**config.mk**
```make
export PLATFORM = asap7
export DESIGN_NAME = jtag_tap
export DESIGN_NICKNAME = d
export VERILOG_FILES = /design/src/rtl/jtag_pkg.sv /design/src/rtl/jtag_sync_edge.sv /design/src/rtl/jtag_tap.sv
export SDC_FILE = /design/constraint.sdc
export NUM_CORES = 1
export LEC_CHECK = 0
export ABC_AREA = 1
export BUFFER_PORTS_ARGS = -buffer_cell BUFx2_ASAP7_75t_R
export CAP_MARGIN = 20
export CORE_ASPECT_RATIO = 1.25
export CORE_MARGIN = 2
export CORE_UTILIZATION = 45
export CORNER = TC
export DETAILED_ROUTE_END_ITERATION = 16
export PLACE_DENSITY = 0.7
export SLEW_MARGIN = 0
export SYNTH_ARGS = -nofsm -noshare
export SYNTH_HDL_FRONTEND = slang
export SYNTH_SLANG_ARGS = --single-unit
```
**constraint.sdc**
```tcl
# times in ps, capacitances in fF
create_clock -name clk_i -period 290 [get_ports clk_i]
set_input_delay 43.5 -clock clk_i [delete_from_list [all_inputs] [get_ports clk_i]]
set_output_delay 43.5 -clock clk_i [all_outputs]
set_load 5 [all_outputs]
```
**src/rtl/jtag_pkg.sv**
```systemverilog
// Shared JTAG TAP definitions.
// Holds the 4-bit TAP state encoding, the instruction codes and the IDCODE
// data register length used by the TAP and by anything observing tap_state_o.
package jtag_pkg;

    localparam int         IDCODE_LEN = 32;
    localparam logic [4:0] IR_IDCODE  = 5'h01;
    localparam logic [4:0] IR_BYPASS  = 5'h1F;

    typedef enum logic [3:0] {
        TLR      = 4'd0,
        RTI      = 4'd1,
        SEL_DR   = 4'd2,
        CAP_DR   = 4'd3,
        SH_DR    = 4'd4,
        EX1_DR   = 4'd5,
        PAUSE_DR = 4'd6,
        EX2_DR   = 4'd7,
        UPD_DR   = 4'd8,
        SEL_IR   = 4'd9,
        CAP_IR   = 4'd10,
        SH_IR    = 4'd11,
        EX1_IR   = 4'd12,
        PAUSE_IR = 4'd13,
        EX2_IR   = 4'd14,
        UPD_IR   = 4'd15
    } tap_state_e;

endpackage

```
**src/rtl/jtag_sync_edge.sv**
```systemverilog
// Oversampling synchronizer for one JTAG input bundle.
// Ports:
//   clk_i, rst_i   system clock, synchronous active-high reset
//   i_tck          asynchronous TCK
//   i_data         asynchronous companion signals (e.g. {TMS, TDI})
//   o_data         synchronized companion signals
//   o_rise, o_fall one-clk_i-wide strobes on synchronized TCK edges
// TCK and its companions go through the same number of stages, so o_data is
// aligned with the strobe that marks the TCK edge.
module jtag_sync_edge #(
    parameter int W           = 2,
    parameter int SYNC_STAGES = 2
) (
    input  logic         clk_i,
    input  logic         rst_i,
    input  logic         i_tck,
    input  logic [W-1:0] i_data,
    output logic [W-1:0] o_data,
    output logic         o_rise,
    output logic         o_fall
);

    // Bit 0 carries TCK, the upper bits carry i_data.
    logic [W:0] r_sync [SYNC_STAGES];
    logic       r_tck_d;
    logic       w_tck_s;

    always_ff @(posedge clk_i) begin
        if (rst_i) begin
            for (int i = 0; i < SYNC_STAGES; i++) begin
                r_sync[i] <= '0;
            end
            r_tck_d <= 1'b0;
        end else begin
            r_sync[0] <= {i_data, i_tck};
            for (int i = 1; i < SYNC_STAGES; i++) begin
                r_sync[i] <= r_sync[i-1];
            end
            r_tck_d <= w_tck_s;
        end
    end

    assign w_tck_s = r_sync[SYNC_STAGES-1][0];
    assign o_data  = r_sync[SYNC_STAGES-1][W:1];
    assign o_rise  = w_tck_s & ~r_tck_d;
    assign o_fall  = ~w_tck_s & r_tck_d;

endmodule

```
**src/rtl/jtag_tap.sv**
```systemverilog
// IEEE 1149.1 TAP controller clocked by the system clock.
// TCK/TMS/TDI are oversampled; all TAP activity happens on the clk_i cycle
// carrying a synchronized TCK edge strobe.
// Ports:
//   clk_i, rst_i   system clock, synchronous active-high reset
//   tck_i, tms_i, tdi_i  JTAG inputs (asynchronous, TCK <= clk_i/6)
//   tdo_o          JTAG TDO, updated on TCK falling edges
//   tdo_oe_o       high while in Shift-IR or Shift-DR
//   tap_state_o    current TAP state (jtag_pkg encoding)
//   ir_o           current (updated) instruction
// Instructions: IDCODE selects the 32-bit IDCODE register, every other code
// selects the 1-bit bypass register.
module jtag_tap
    import jtag_pkg::*;
#(
    parameter logic [31:0] IDCODE_VAL  = 32'h1000_0DB3,
    parameter int          IR_LEN      = 5,
    parameter int          SYNC_STAGES = 2
) (
    input  logic              clk_i,
    input  logic              rst_i,
    input  logic              tck_i,
    input  logic              tms_i,
    input  logic              tdi_i,
    output logic              tdo_o,
    output logic              tdo_oe_o,
    output logic [3:0]        tap_state_o,
    output logic [IR_LEN-1:0] ir_o
);

    localparam logic [IR_LEN-1:0] IR_RESET   = IR_LEN'(IR_IDCODE);
    localparam logic [IR_LEN-1:0] IR_CAPTURE = IR_LEN'(2'b01);

    logic [1:0]            w_sync;
    logic                  w_tms;
    logic                  w_tdi;
    logic                  w_rise;
    logic                  w_fall;
    logic                  w_shift;
    logic                  w_sel_id;
    tap_state_e            r_state;
    tap_state_e            w_next;
    logic [IR_LEN-1:0]     r_ir;
    logic [IR_LEN-1:0]     r_ir_sr;
    logic [IDCODE_LEN-1:0] r_dr_id;
    logic                  r_bypass;
    logic                  r_tdo;

    jtag_sync_edge #(
        .W           (2),
        .SYNC_STAGES (SYNC_STAGES)
    ) u_sync (
        .clk_i  (clk_i),
        .rst_i  (rst_i),
        .i_tck  (tck_i),
        .i_data ({tms_i, tdi_i}),
        .o_data (w_sync),
        .o_rise (w_rise),
        .o_fall (w_fall)
    );

    assign w_tms    = w_sync[1];
    assign w_tdi    = w_sync[0];
    assign w_shift  = (r_state == SH_IR) || (r_state == SH_DR);
    assign w_sel_id = (r_ir == IR_RESET);

    always_ff @(posedge clk_i) begin
        if (rst_i) begin
            r_state <= TLR;
        end else if (w_rise) begin
            r_state <= w_next;
        end
    end

    always_comb begin
        w_next = r_state;
        case (r_state)
            TLR:      w_next = w_tms ? TLR    : RTI;
            RTI:      w_next = w_tms ? SEL_DR : RTI;
            SEL_DR:   w_next = w_tms ? SEL_IR : CAP_DR;
            CAP_DR:   w_next = w_tms ? EX1_DR : SH_DR;
            SH_DR:    w_next = w_tms ? EX1_DR : SH_DR;
            EX1_DR:   w_next = w_tms ? UPD_DR : PAUSE_DR;
            PAUSE_DR: w_next = w_tms ? EX2_DR : PAUSE_DR;
            EX2_DR:   w_next = w_tms ? UPD_DR : SH_DR;
            UPD_DR:   w_next = w_tms ? SEL_DR : RTI;
            SEL_IR:   w_next = w_tms ? TLR    : CAP_IR;
            CAP_IR:   w_next = w_tms ? EX1_IR : SH_IR;
            SH_IR:    w_next = w_tms ? EX1_IR : SH_IR;
            EX1_IR:   w_next = w_tms ? UPD_IR : PAUSE_IR;
            PAUSE_IR: w_next = w_tms ? EX2_IR : PAUSE_IR;
            EX2_IR:   w_next = w_tms ? UPD_IR : SH_IR;
            UPD_IR:   w_next = w_tms ? SEL_DR : RTI;
            default:  w_next = TLR;
        endcase
    end

    // Actions belong to the state being left on this rise strobe.
    always_ff @(posedge clk_i) begin
        if (rst_i) begin
            r_ir     <= IR_RESET;
            r_ir_sr  <= '0;
            r_dr_id  <= '0;
            r_bypass <= 1'b0;
        end else if (w_rise) begin
            case (r_state)
                CAP_IR: r_ir_sr <= IR_CAPTURE;
                SH_IR:  r_ir_sr <= {w_tdi, r_ir_sr[IR_LEN-1:1]};
                UPD_IR: r_ir    <= r_ir_sr;
                CAP_DR: begin
                    if (w_sel_id) begin
                        r_dr_id <= IDCODE_VAL;
                    end else begin
                        r_bypass <= 1'b0;
                    end
                end
                SH_DR: begin
                    if (w_sel_id) begin
                        r_dr_id <= {w_tdi, r_dr_id[IDCODE_LEN-1:1]};
                    end else begin
                        r_bypass <= w_tdi;
                    end
                end
                default: ;
            endcase
            if (w_next == TLR) begin
                r_ir <= IR_RESET;
            end
        end
    end

    // TDO is forced low as soon as the TAP leaves a shift state.
    always_ff @(posedge clk_i) begin
        if (rst_i || !w_shift) begin
            r_tdo <= 1'b0;
        end else if (w_fall) begin
            if (r_state == SH_IR) begin
                r_tdo <= r_ir_sr[0];
            end else begin
                r_tdo <= w_sel_id ? r_dr_id[0] : r_bypass;
            end
        end
    end

    assign tdo_o       = r_tdo;
    assign tdo_oe_o    = w_shift;
    assign tap_state_o = r_state;
    assign ir_o        = r_ir;

endmodule

```
# [Word level (Yosys, flattened, before mapping)]
# Memories as Yosys holds them, arrays and structs flattened.
# Cells that the tools add are included.
[totals] input_bits=5 wordCells=78 mem_bits_rw=6 reg_bits=49 out_inout_bits=11 n_memories=1
[mem_list] name="u_sync.r_sync" depth=2 word_bits=3 read_ports=2 rd_ports_with_merged_regs=0 write_ports=2 line_no="jtag_sync_edge.sv:24" text="logic [W:0] r_sync [SYNC_STAGES];"
[classes] n_reduce_logical=15 n_bitwise=6 eq_ne=20 muxes=29
[op_table] op="two-way mux 32 bit" n=2
[op_table] op="case mux 32 bit (2 select lines)" n=1
[op_table] op="case mux 4 bit (12 select lines)" n=1
[op_table] op="== test 4 bit (second input constant)" n=8
[op_table] op="== test 4 x 3 -> 1 bit (second input constant)" n=4
[op_table] op="two-way mux 4 bit" n=4
[op_table] op="two-way mux 3 bit" n=4
[op_table] op="two-way mux 1 bit" n=10
[op_table] op="two-way mux 5 bit" n=2
[op_table] op="case mux 5 bit (2 select lines)" n=1
[op_table] op="== test 4 x 2 -> 1 bit (second input constant)" n=2
[op_table] op="logical NOT 4 bit" n=2
[op_table] op="inequality test 2 bit (second input constant)" n=4
[op_table] op="AND reduction 4 bit" n=2
[op_table] op="two-way mux 2 bit" n=3
[op_table] op="nonzero test 2 bit" n=3
[op_table] op="== test 5 x 1 -> 1 bit (second input constant)" n=1
[op_table] op="== test 4 x 1 -> 1 bit (second input constant)" n=1
[op_table] op="AND reduction 2 bit" n=2
[op_table] op="OR reduction 2 bit" n=2
[op_table] op="OR reduction 3 bit" n=1
[op_table] op="AND 1 bit" n=2
[op_table] op="logical OR 1 bit" n=2
[op_table] op="NOT 1 bit" n=2
[op_table] op="other kinds (3)" n=4

# [Depth between registers and ports, before layout]
# Gate-level depths: netlist of the first run.
[logic_depth] depth_word=6 ltp_mapped=13 depth_no_buf=12

# [Modules after synthesis]
# Synthesis of the first run repeated with hierarchy kept, for this count alone.
[hier_totals] hier_cells=328 hier_area_um2=42.180
[by_module_without_submodules] mod="jtag_tap" cells_per_inst=302 seq_area_each_um2=13.997 instances=1 area_per_inst_um2=38.229
[by_module_without_submodules] mod="jtag_sync_edge" cells_per_inst=26 seq_area_each_um2=2.041 instances=1 area_per_inst_um2=3.951

# [Worst setup path after synthesis of the first run]
# OpenSTA, ideal clock, no wires.
[synth_path] path_type="reg2reg" start="register r_state[2], in the netlist tap_state_o[2]" end="register r_ir[0], in the netlist ir_o[0]" path_stages_with_launch=14 arrival_ps=284.2 path_buffers=1 required_time_ps=269.2 period_less_slack_ps=304.9 setup_time_ps=20.8 setup_slack_ps=-14.9 cell_sequence="DFFHQNx1 -> BUFx12f -> INVx11 -> NOR2x2 -> NAND2x2 -> NAND2x2 -> NOR2x2 -> NAND2x2 -> NOR2x1 -> NAND2x1 -> OAI21x1 -> NAND2x1 -> AOI21x1 -> NAND2x2"
[synth_via] elab_chain_len=6 word_cells_on_any_way=24 cone_classes="15 x eq/ne; 2 x mux; 7 x reduce/logical"
[synth_lines] element="from (decl)" line_no="jtag_tap.sv:41" text="tap_state_e r_state;"
[synth_lines] element="from (signal assigned)" line_no="jtag_tap.sv:71" text="r_state <= w_next;"
[synth_lines] element="== test 4 bit, or another cell as far along" line_no="jtag_tap.sv:77, jtag_tap.sv:106"
[synth_lines] element="OR reduction 3 bit (no source line) / OR reduction 2 bit (equally long branches)"
[synth_lines] element="case mux 4 bit (12 select lines)" line_no="jtag_tap.sv:77" text="case (r_state)"
[synth_lines] element="logical NOT 4 bit" line_no="jtag_tap.sv:126" text="if (w_next == TLR) begin"
[synth_lines] element="nonzero test 2 bit (no source line)"
[synth_lines] element="AND reduction 2 bit (no source line)"
[synth_lines] element="to (signal assigned)" line_no="jtag_tap.sv:109" text="UPD_IR: r_ir <= r_ir_sr;"
[synth_lines] element="to (decl)" line_no="jtag_tap.sv:43" text="logic [IR_LEN-1:0] r_ir;"
# Several ways; a longest one is shown, not always the timed one.
# A chain may end at the register's enable or synchronous reset.

# [Final worst setup path of the first run]
[layout_path] start="register r_state[1], in the netlist tap_state_o[1]" end="register r_ir[2], in the netlist ir_o[2]"
# Same word-level chain as after synthesis.

==> results of run 1 <==
## per-stage QoR
step | cell area (µm²) | worst slack, ps | instances
global placement | 48.1 | -19.1 | 448
CTS | 51.4 | -22.2 | 469
finish | 51.9 | -22.5 | 472
global route | 51.9 | -33.6 | 472
floorplan | 42.7 | -13.6 | 334
detailed placement | 48.1 | -25.4 | 448
## cells by family (layout without fill, tap and decap cells)
logic type	count (synthesis)	after routing	share of synthesized area, %
compound gates	106	106	26.9
buf+inv	90	150	13.1
flops	55	55	37.7
simple gates	83	83	22.3
## final timing paths
| check | start | to | slack (ps) | depth (start not counted) |
|---|---|---|---|---|
| setup / recovery | tap_state_o[1]$_SDFFE_PP0P_ | ir_o[2]$_SDFFE_PP0P_ | -23 | 12 |
| hold / removal | tdi_i | u_sync.r_sync[0][1]$_SDFF_PP0_ | 13 | 3 |
| setup reg to reg | tap_state_o[1]$_SDFFE_PP0P_ | ir_o[2]$_SDFFE_PP0P_ | -23 | 12 |
| hold reg to reg | u_sync.r_sync[0][1]$_SDFF_PP0_ | u_sync.r_sync[0][4]$_SDFF_PP0_ | 45 | 1 |
## registers in the layout, summed over array words and instances, names as in the netlist
signal	flops
r_dr_id	32
u_sync.r_sync	6
ir_o	5
r_ir_sr	5
tap_state_o	4
r_bypass	1
tdo_o	1
u_sync.r_tck_d	1
## per-layer routing
metal / share of wire (%) / up-vias / GRT usage (%) / wire, µm
M1: - / 1200 / - / -
M2: 42 / 1571 / 10.5 / 306
M3: 52 / 72 / 10.3 / 385
M4: 4.2 / 15 / 1.17 / 31
M5: 1.5 / 0 / 1.24 / 11
M6: 0 / 0 / 0 / 0
M7: 0 / - / 0 / 0
## Yosys cell counts (all sizes together)
| master | instances |
|---|---|
| BUF | 20 |
| NAND2 | 25 |
| OR3 | 10 |
| INV | 70 |
| AO221 | 1 |
| NOR2 | 23 |
| NOR3 | 3 |
| NAND3 | 11 |
| AOI22 | 1 |
| AND5 | 1 |
| AO21 | 29 |
| AND2 | 7 |
| OA21 | 9 |
| DFFHQN | 55 |
| OAI21 | 11 |
| AOI21 | 16 |
| OR2 | 3 |
| OA211 | 39 |
## power groups by stage
stage / logic (mW) / clock network (mW) / registers [mW]
floorplan: 0.0555 / 0 / 0.239
global placement: 0.0717 / 0 / 0.240
detailed placement: 0.0721 / 0 / 0.240
CTS: 0.0840 / 0.0915 / 0.229
global route: 0.0899 / 0.0976 / 0.230
finish: 0.0862 / 0.0897 / 0.229
## worst register-to-register path, stage by stage (launching register included)
cell and delay, ps:
DFFHQNx2 86, INVx4 19, NOR2x2 24, BUFx6f 23, NAND2x2 7, AOI21x1 13
NOR2x1 22, NAND3x2 26, INVx2 15, BUFx6f 21, AOI21x1 14, NAND3x1 14
AOI21x1 13
## area by class of cell
type                       instances  area (µm²)
inverter                          70        3.51
timing repair buffer              73        7.77
sequential                        55        16.1
clock inverter                     1      0.0729
tap                               78        2.27
fill                             463        39.1
multi-input combinational        189        21.8
clock buffer                       6       0.437
## repair_timing
action,CTS,global route
setup buffers,8,2
resized for setup,28,2
setup endpoints to repair,24,38
cloned,3,1
pin swaps,23,15
hold endpoints to repair,3,0
hold buffers,3,0
==> reports/metrics.cfg, run 1 <==
[floorplanning]
die_h_um=14.9
die-area_um2=189
boundaryPins=16
die_w_um=12.7
core_um2=91.0
initial_utilization_pct=46.8
row_count=39

[synth]
synthCells=334
syn_nets=339
synth_area_um2=42.5
synth_top_area_share_pct=37.7
synth_top_cells_by_area=DFFHQNx1 (38%), OA211x2 (11%), AO21x1 (6.0%)
synth_warnings=1
yosysTopAreaCell=DFFHQNx1
synth_area_per_cell_um2=0.127
ys_seq_elements=55
ys_types=28
ys_seq_area_share_pct=37.7

[route]
first_iter_violations=106
routedWlPerCell_um=1.56
via_per_inst=6.06
vias=2858
finalWirelength_um=735
postRouteAntennaNets=0
first_pass_iters=4
drc=0

[power]
p_comb_share_pct=21.3
p_leak_nw=56.4
p_int_mw=0.287
switchingPower_mw=0.118
netSwitchingFraction_pct=29.1
power.clock.fraction_pct=22.1
sequentialPowerShare_pct=56.6
power_density_nw_per_um2=7810
finalPower_mw=0.405
ir_worst_vdd_mv=2.31

[clocking]
cts-root-buf=BUFx2
cts_sinks=55
cts_tree=built
clock_latency_ps=59
cts.htree.levels=2
numCtsBuffers=5
clockBufferDepth=2
clkTransAtPathRegs_ps=46

[placed_design]
hpwl_um=510
io_buffers=15
place.gp.congestion=0.541

[sta]
period_minus_slack_ps=313
period_share_pct=108
rsz0062_at_grt=true
setup_tns_ps=-291
final.setup.worst_slack_ps=-22.5
max_slew_margin_pct=74.2
max_freq_mhz=3200
tightest_slew_ps=82.5
final.setup_skew_ps=5.61
setup_violations=37
final-hold-violation-count=0
slew_viol_final=0
timing.hold.ws_ps=12.9

[critical_path]
cp_max_fo=4
max_stage_delay_ps=86
crit_required_ps=334
crit_chain=INVx4 > NOR2x2 > BUFx6f > NAND2x2 > AOI21x1 > NOR2x1 > NAND3x2 > INVx2 > BUFx6f > AOI21x1 > NAND3x1 > AOI21x1
end_kind=flop
slowest_stage=DFFHQNx2
critical_path_class=flop to flop
crit_top_cell=AOI21x1
start_kind=flop
path_buf_inv=4
crit_arrival_ps=356
critPathTopFamily=simple AND/OR/NAND/NOR gates

[global_routing]
overflow=0
track_usage_pct=4.84
grt_max_degree=35
grt_pass1_wl_mm=1.25
grt_pass1_vias=2788

[finish]
antenna_cells=0
fin_nets=399
area_growth_syn_to_layout_pct=21.9
drive_above_1_share_pct=45.9
layout_common_cells=INVx1 (56), DFFHQNx1 (54), OA211x2 (39)
final_common_cell=INVx1
finalCoreUtilization_pct=57.0

[min_path]
hp-class=primary input to flop

[run_status]
status=complete, but fails checks
violations=negative setup slack

[flow_run]
max_cap_violations=0

Note: power is estimated with default switching activity, not from simulation.
==> run 2, diff against run 1 <==
--- a/config.mk
+++ b/config.mk
@@ -13,7 +13,7 @@
 export CORE_UTILIZATION = 45
 export CORNER = TC
 export DETAILED_ROUTE_END_ITERATION = 16
-export PLACE_DENSITY = 0.7
+export PLACE_DENSITY = 0.63
 export SLEW_MARGIN = 0
 export SYNTH_ARGS = -nofsm -noshare
 export SYNTH_HDL_FRONTEND = slang
==> run 2 against run 1 <==
Net effect: the flow still finishes with violations (negative setup slack); non-clock buffer count decreased by 3; sequential power about the same; sequential share of layout area increased by 0.11 points.
==> reports/metrics.cfg, run 2 (synthesized netlist as in run 1, its figures left out) <==
[critical_path]
start_kind=flop  ; unchanged
path_buf_inv=5  ; was 4
crit_required_ps=337  ; was 334 ps
max_stage_delay_ps=63  ; was 86 ps
r2r_start=tap_state_o[1]$_SDFFE_PP0P_  ; unchanged
crit_chain=BUFx6f > BUFx6f > NOR2x2 > INVx2 > BUFx3 > NOR2x1 > OA21x2 > NAND2x2 > BUFx6f > AO21x1 > OA211x2  ; was INVx4 > NOR2x2 > BUFx6f > NAND2x2 > AOI21x1 > NOR2x1 > NAND3x2 > INVx2 > BUFx6f > AOI21x1 > NAND3x1 > AOI21x1
critPathTopFamily=buffers and inverters  ; was simple AND/OR/NAND/NOR gates
slowest_stage=DFFHQNx1  ; was DFFHQNx2
r2r_slack_ps=-19  ; was -23 ps
worstRegToRegCells=11  ; was 12
r2r_end=r_dr_id[23]$_SDFFE_PP0P_  ; was ir_o[2]$_SDFFE_PP0P_
cp_max_fo=7  ; was 4
crit_top_cell=BUFx6f  ; was AOI21x1
end_kind=flop  ; unchanged
critical_path_class=flop to flop  ; unchanged
crit_arrival_ps=355  ; was 356 ps

[power]
p_leak_nw=56.6  ; was 56.4 nW
ir_worst_vdd_mv=3.19  ; was 2.31 mV
power_density_nw_per_um2=8760  ; was 7810 nW/µm²

[sta]
final.setup.worst_slack_ps=-18.9  ; was -22.5 ps
setup_violations=38  ; was 37
final-hold-violation-count=0  ; unchanged
slew_viol_final=0  ; unchanged
period_share_pct=107  ; was 108%
max_freq_mhz=3240  ; was 3200 MHz
max_slew_margin_pct=75.3  ; was 74.2%
period_minus_slack_ps=309  ; was 313 ps
final.setup_skew_ps=7.68  ; was 5.61 ps
tightest_slew_ps=78.9  ; was 82.5 ps
rsz0062_at_grt=true  ; unchanged
timing.hold.ws_ps=12.8  ; was 12.9 ps

[clocking]
numCtsBuffers=5  ; unchanged
clockBufferDepth=2  ; unchanged
cts_tree=built  ; unchanged
clock_latency_ps=60  ; was 59 ps
cts-root-buf=BUFx2  ; unchanged
clkTransAtPathRegs_ps=48  ; was 46 ps
cts_sinks=55  ; unchanged
cts.htree.levels=2  ; unchanged

[placed_design]
hpwl_um=518  ; was 510 µm
place_area_um2=47.3  ; was 48.1 µm²
place.gp.congestion=0.576  ; was 0.541
dp_slack_ps=-13.5  ; was -25.4 ps
io_buffers=15  ; unchanged

[route]
via_per_inst=6.14  ; was 6.06
first_iter_violations=55  ; was 106
wl_m4_um=31  ; unchanged
m2_length_um=294  ; was 306 µm
first_pass_iters=2  ; was 4
routed.top_layer=M5  ; unchanged
vias=2886  ; was 2858
wl_m3_um=411  ; was 385 µm
finalWirelength_um=753  ; was 735 µm
routedWlPerCell_um=1.60  ; was 1.56 µm
drc=0  ; unchanged
postRouteAntennaNets=0  ; unchanged

[finish]
layout_common_cells=INVx1 (56), DFFHQNx1 (55), OA211x2 (39)  ; was INVx1 (56), DFFHQNx1 (54), OA211x2 (39)
multiInputGateArea_um2=21.2  ; was 21.8 µm²
regMostFlops=r_dr_id  ; unchanged
final_common_cell=INVx1  ; unchanged
seqCellArea_um2=16.0  ; was 16.1 µm²
area_growth_syn_to_layout_pct=21.4  ; was 21.9%
largest_register_ffs=32  ; unchanged
design_area_um2=51.6  ; was 51.9 µm²
fin_nets=396  ; was 399
reg.largest.list=r_dr_id (32), u_sync.r_sync (6)  ; unchanged
drive_above_1_share_pct=43.9  ; was 45.9%
num-fill-cells=473  ; was 463
antenna_cells=0  ; unchanged

[flow_run]
max_cap_violations=0  ; unchanged

[floorplanning]
die_w_um=12.7  ; unchanged
core_um2=91.0  ; unchanged
row_count=39  ; unchanged
die-area_um2=189  ; unchanged
boundaryPins=16  ; unchanged
die_h_um=14.9  ; unchanged
initial_utilization_pct=46.8  ; unchanged

[min_path]
hp-class=primary input to flop  ; unchanged
whs_endpoint=u_sync.r_sync[0][1]$_SDFF_PP0_  ; unchanged
min_from=tdi_i  ; unchanged
worst_hold_path.num_cells=3  ; unchanged

[run_status]
violations=negative setup slack  ; unchanged
status=complete, but fails checks  ; unchanged

[global_routing]
grt_max_degree=37  ; was 35
overflow=0  ; unchanged
grt_pass1_vias=2791  ; was 2788
grt_pass1_wl_mm=1.28  ; was 1.25 mm
track_usage_pct=4.95  ; was 4.84%

==> run 2: cell types whose count changed in the layout (fill, tap and decap cells not counted), moves of 2 or more <==
cell,before,now
NOR3x2,2,0
NAND2x2,14,12
NOR3x1,1,3
BUFx4f,2,0
NAND2x1,11,13
INVx3,3,1
==> run 2: how the worst max path moves through the flow <==
stage | startpoint | to | slack [ps] | cells after the start
3_5_place_dp | tap_state_o[0]$_SDFFE_PP0P_ | r_dr_id[8]$_SDFFE_PP0P_ | -13 | 9
2_1_floorplan | tap_state_o[2]$_SDFFE_PP0P_ | ir_o[0]$_SDFFE_PP1P_ | -14 | 13
5_1_grt | tap_state_o[0]$_SDFFE_PP0P_ | ir_o[4]$_SDFFE_PP0P_ | -31 | 14
6_report | tap_state_o[1]$_SDFFE_PP0P_ | r_dr_id[23]$_SDFFE_PP0P_ | -19 | 11
3_3_place_gp | tap_state_o[2]$_SDFFE_PP0P_ | ir_o[4]$_SDFFE_PP0P_ | -10 | 13
4_1_cts | tap_state_o[0]$_SDFFE_PP0P_ | ir_o[4]$_SDFFE_PP0P_ | -24 | 14
==> run 2: stage by stage <==
step | TNS (ps) | std cells | utilization, % | total power, mW
2_1_floorplan | -70.1 | 334 | - | 0.294
3_3_place_gp | -219 | 438 | 52.0 | 0.313
3_5_place_dp | -329 | 438 | 52.0 | 0.313
4_1_cts | -558 | 463 | 55.8 | 0.452
5_1_grt | -871 | 470 | 56.8 | 0.466
6_report | -572 | 470 | 56.8 | 0.453
==> run 2: power by group <==
part	total [mW]	leakage, nW	switching [mW]	internal, mW
clock	0.139	1.43	0.0698	0.0696
sequential	0.229	12.1	0.00208	0.227
combinational	0.0843	43.1	0.0465	0.0377
total	0.453	56.6	0.118	0.334
==> run 2: metal layers <==
layer	vias up	global-route usage, %
M7	-	0
M1	1198	-
M6	0	0
M3	92	10.9
M4	21	1.10
M2	1575	10.5
M5	0	1.26
==> run 2: worst min-delay path, delay by kind of cell <==
family | cells | cell delay (ps)
AND/OR/NAND/NOR | 1 | 19
buffers and inverters | 2 | 32
==> run 2: cell type report <==
type                    count  share of cell area [%]
multi-input cells         189                    41.0
flip-flops and latches     55                    31.1
repair buffers             70                    14.6
inverters                  70                    6.86
well taps                  78                    4.40
clock buffers               8                    2.09
==> run 2: what timing repair did <==
action	CTS	global route
setup buffers	10	6
endpoints found under the setup margin	39	38
resized for setup	22	3
pin swaps	20	15
hold endpoints to repair	3	0
gates cloned	4	1
hold buffers	3	0
==> run 3, diff against run 2 <==
--- a/config.mk
+++ b/config.mk
@@ -13,8 +13,7 @@
 export CORE_UTILIZATION = 45
 export CORNER = TC
 export DETAILED_ROUTE_END_ITERATION = 16
-export PLACE_DENSITY = 0.63
-export SLEW_MARGIN = 0
+export PLACE_DENSITY = 0.61
 export SYNTH_ARGS = -nofsm -noshare
 export SYNTH_HDL_FRONTEND = slang
 export SYNTH_SLANG_ARGS = --single-unit
==> constraint.sdc (replaced) <==
# times in ps, capacitances in fF
create_clock -name clk_i -period 400 [get_ports clk_i]
set_input_delay 60 -clock clk_i [delete_from_list [all_inputs] [get_ports clk_i]]
set_output_delay 60 -clock clk_i [all_outputs]
set_load 5 [all_outputs]
==> run 3 against run 2 <==
Net effect: the run now ends clean; first-iteration DRC count grew 49%; die area is the same; clock skew shrank 1.5 ps; routed wire length shrank 10%; combinational power is 49% lower; utilization shrank 6.2 points; critical path type is now flop to output pin.
==> reports/metrics.cfg, run 3 (synthesized netlist as in run 1, its figures left out) <==
[finish]
regMostFlops=r_dr_id  ; unchanged
stdcell_count=429  ; was 470
seqCellArea_um2=16.1  ; was 16.0 µm²
area_growth_syn_to_layout_pct=8.12  ; was 21.4%
design_area_um2=46.0  ; was 51.6 µm²
num-fill-cells=507  ; was 473
layout_common_cells=INVx1 (58), DFFHQNx1 (53), OA211x2 (39)  ; was INVx1 (56), DFFHQNx1 (55), OA211x2 (39)
finalCoreUtilization_pct=50.6  ; was 56.8%
drive_above_1_share_pct=36.2  ; was 43.9%
final_common_cell=INVx1  ; unchanged
reg.largest.list=r_dr_id (32), u_sync.r_sync (6)  ; unchanged
fin_nets=355  ; was 396
antenna_cells=0  ; unchanged
multiInputGateArea_um2=21.0  ; was 21.2 µm²
largest_register_ffs=32  ; unchanged

[global_routing]
track_usage_pct=4.52  ; was 4.95%
overflow=0  ; unchanged
grt_pass1_vias=2507  ; was 2791
grt_max_degree=37  ; unchanged
grt_pass1_wl_mm=1.15  ; was 1.28 mm

[critical_path]
critPathTopFamily=buffers and inverters  ; unchanged
r2r_start=tap_state_o[2]$_SDFFE_PP0P_  ; was tap_state_o[1]$_SDFFE_PP0P_
crit_arrival_ps=318  ; was 355 ps
critical_path_class=flop to output pin  ; was flop to flop
max_stage_delay_ps=62  ; was 63 ps
end_kind=output pin  ; was flop
r2r_slack_ps=60  ; was -19 ps
crit_top_cell=NOR2x2  ; was BUFx6f
start_kind=flop  ; unchanged
path_buf_inv=5  ; unchanged
crit_required_ps=340  ; was 337 ps
cp_max_fo=25  ; was 7
r2r_end=r_dr_id[7]$_SDFFE_PP0P_  ; was r_dr_id[23]$_SDFFE_PP0P_
worstRegToRegCells=8  ; was 11
crit_chain=BUFx4f > NOR2x2 > INVx2 > NOR2x2 > BUFx3 > INVx1 > NAND2x1 > BUFx2  ; was BUFx6f > BUFx6f > NOR2x2 > INVx2 > BUFx3 > NOR2x1 > OA21x2 > NAND2x2 > BUFx6f > AO21x1 > OA211x2
slowest_stage=DFFHQNx1  ; unchanged

[min_path]
worst_hold_path.num_cells=2  ; was 3
whs_endpoint=u_sync.r_sync[0][0]$_SDFF_PP0_  ; was u_sync.r_sync[0][1]$_SDFF_PP0_
min_from=tck_i  ; was tdi_i
hp-class=primary input to flop  ; unchanged

[floorplanning]
initial_utilization_pct=46.8  ; unchanged
boundaryPins=16  ; unchanged
die_w_um=12.7  ; unchanged
core_um2=91.0  ; unchanged
die-area_um2=189  ; unchanged
die_h_um=14.9  ; unchanged
row_count=39  ; unchanged

[power]
power_density_nw_per_um2=6130  ; was 8760 nW/µm²
p_leak_nw=44.0  ; was 56.6 nW
ir_worst_vdd_mv=2.00  ; was 3.19 mV
finalPower_mw=0.282  ; was 0.453 mW

[route]
drc=0  ; unchanged
postRouteAntennaNets=0  ; unchanged
wl_m4_um=30  ; was 31 µm
vias=2624  ; was 2886
first_iter_violations=82  ; was 55
m2_length_um=284  ; was 294 µm
first_pass_iters=2  ; unchanged
wl_m3_um=350  ; was 411 µm
routedWlPerCell_um=1.58  ; was 1.60 µm
finalWirelength_um=678  ; was 753 µm
via_per_inst=6.12  ; was 6.14

[sta]
period_minus_slack_ps=378
tightest_slew_ps=106  ; was 78.9 ps
rsz0062_at_grt=false  ; was true
final-hold-violation-count=0  ; unchanged
period_share_pct=94.4
slew_viol_final=0  ; unchanged
final.setup_skew_ps=6.13  ; was 7.68 ps
timing.hold.ws_ps=10.2  ; was 12.8 ps
max_freq_mhz=2650
final.setup.worst_slack_ps=22.3  ; was -18.9 ps
setup_violations=0  ; was 38
setup_tns_ps=0  ; was -572 ps
max_slew_margin_pct=66.9  ; was 75.3%

[placed_design]
place.gp.congestion=0.570  ; was 0.576
place_area_um2=44.8  ; was 47.3 µm²
dp.cells=417  ; was 438
dp_slack_ps=48.3  ; was -13.5 ps
hpwl_um=492  ; was 518 µm
io_buffers=15  ; unchanged

[clocking]
cts-root-buf=BUFx2  ; unchanged
clockBufferDepth=2  ; unchanged
clock_latency_ps=61  ; was 60 ps
cts_tree=built  ; unchanged
clkTransAtPathRegs_ps=50  ; was 48 ps
numCtsBuffers=5  ; unchanged
cts.htree.levels=2  ; unchanged
cts_sinks=55  ; unchanged

[run_status]
status=finished, final reports clean  ; was complete, but fails checks

[flow_run]
max_cap_violations=0  ; unchanged

==> run 3: how the worst max path moves through the flow <==
stage                                 from                      end  slack [ps]  cells past startpoint
2_1_floorplan  tap_state_o[2]$_SDFFE_PP0P_     ir_o[0]$_SDFFE_PP1P_          95                     13
3_3_place_gp   tap_state_o[0]$_SDFFE_PP0P_  r_dr_id[3]$_SDFFE_PP0P_          49                      6
3_5_place_dp   tap_state_o[0]$_SDFFE_PP0P_  r_dr_id[3]$_SDFFE_PP0P_          48                      6
4_1_cts        tap_state_o[0]$_SDFFE_PP0P_                 tdo_oe_o         0.4                      6
5_1_grt        tap_state_o[2]$_SDFFE_PP0P_                 tdo_oe_o           5                      8
6_report       tap_state_o[2]$_SDFFE_PP0P_                 tdo_oe_o          22                      8
==> run 3: area by class of cell <==
| type | count | area share [%] |
|---|---|---|
| sequential | 55 | 34.9 |
| clock inverter | 2 | 0.856 |
| inverter | 70 | 7.54 |
| tap | 78 | 4.94 |
| multi-input combinational | 189 | 45.5 |
| clock buffer | 6 | 0.951 |
| timing repair buffer | 29 | 5.23 |
==> run 3: power by group <==
part	internal, mW	switching, mW	leakage (nW)	total [mW]
combinational	0.0142	0.0290	31.1	0.0433
sequential	0.165	0.00202	12.2	0.167
clock	0.0184	0.0536	0.628	0.0720
total	0.197	0.0846	44.0	0.282
==> run 3: what timing repair did <==
action / in CTS / in global routing
hold buffers: 0 / 0
setup endpoints to repair: 0 / 1
setup buffers: 0 / 4
gates resized for setup: 0 / 3
==> run 3: per-layer routing <==
metal  GRT usage, %  up-vias  part of all wire, %
M4             1.21       17                  4.4
M2             9.64     1418                   42
M7                0        -                    0
M5             1.21        0                  1.8
M3             9.68       73                   52
M6                0        0                    0
M1                -     1116                    -
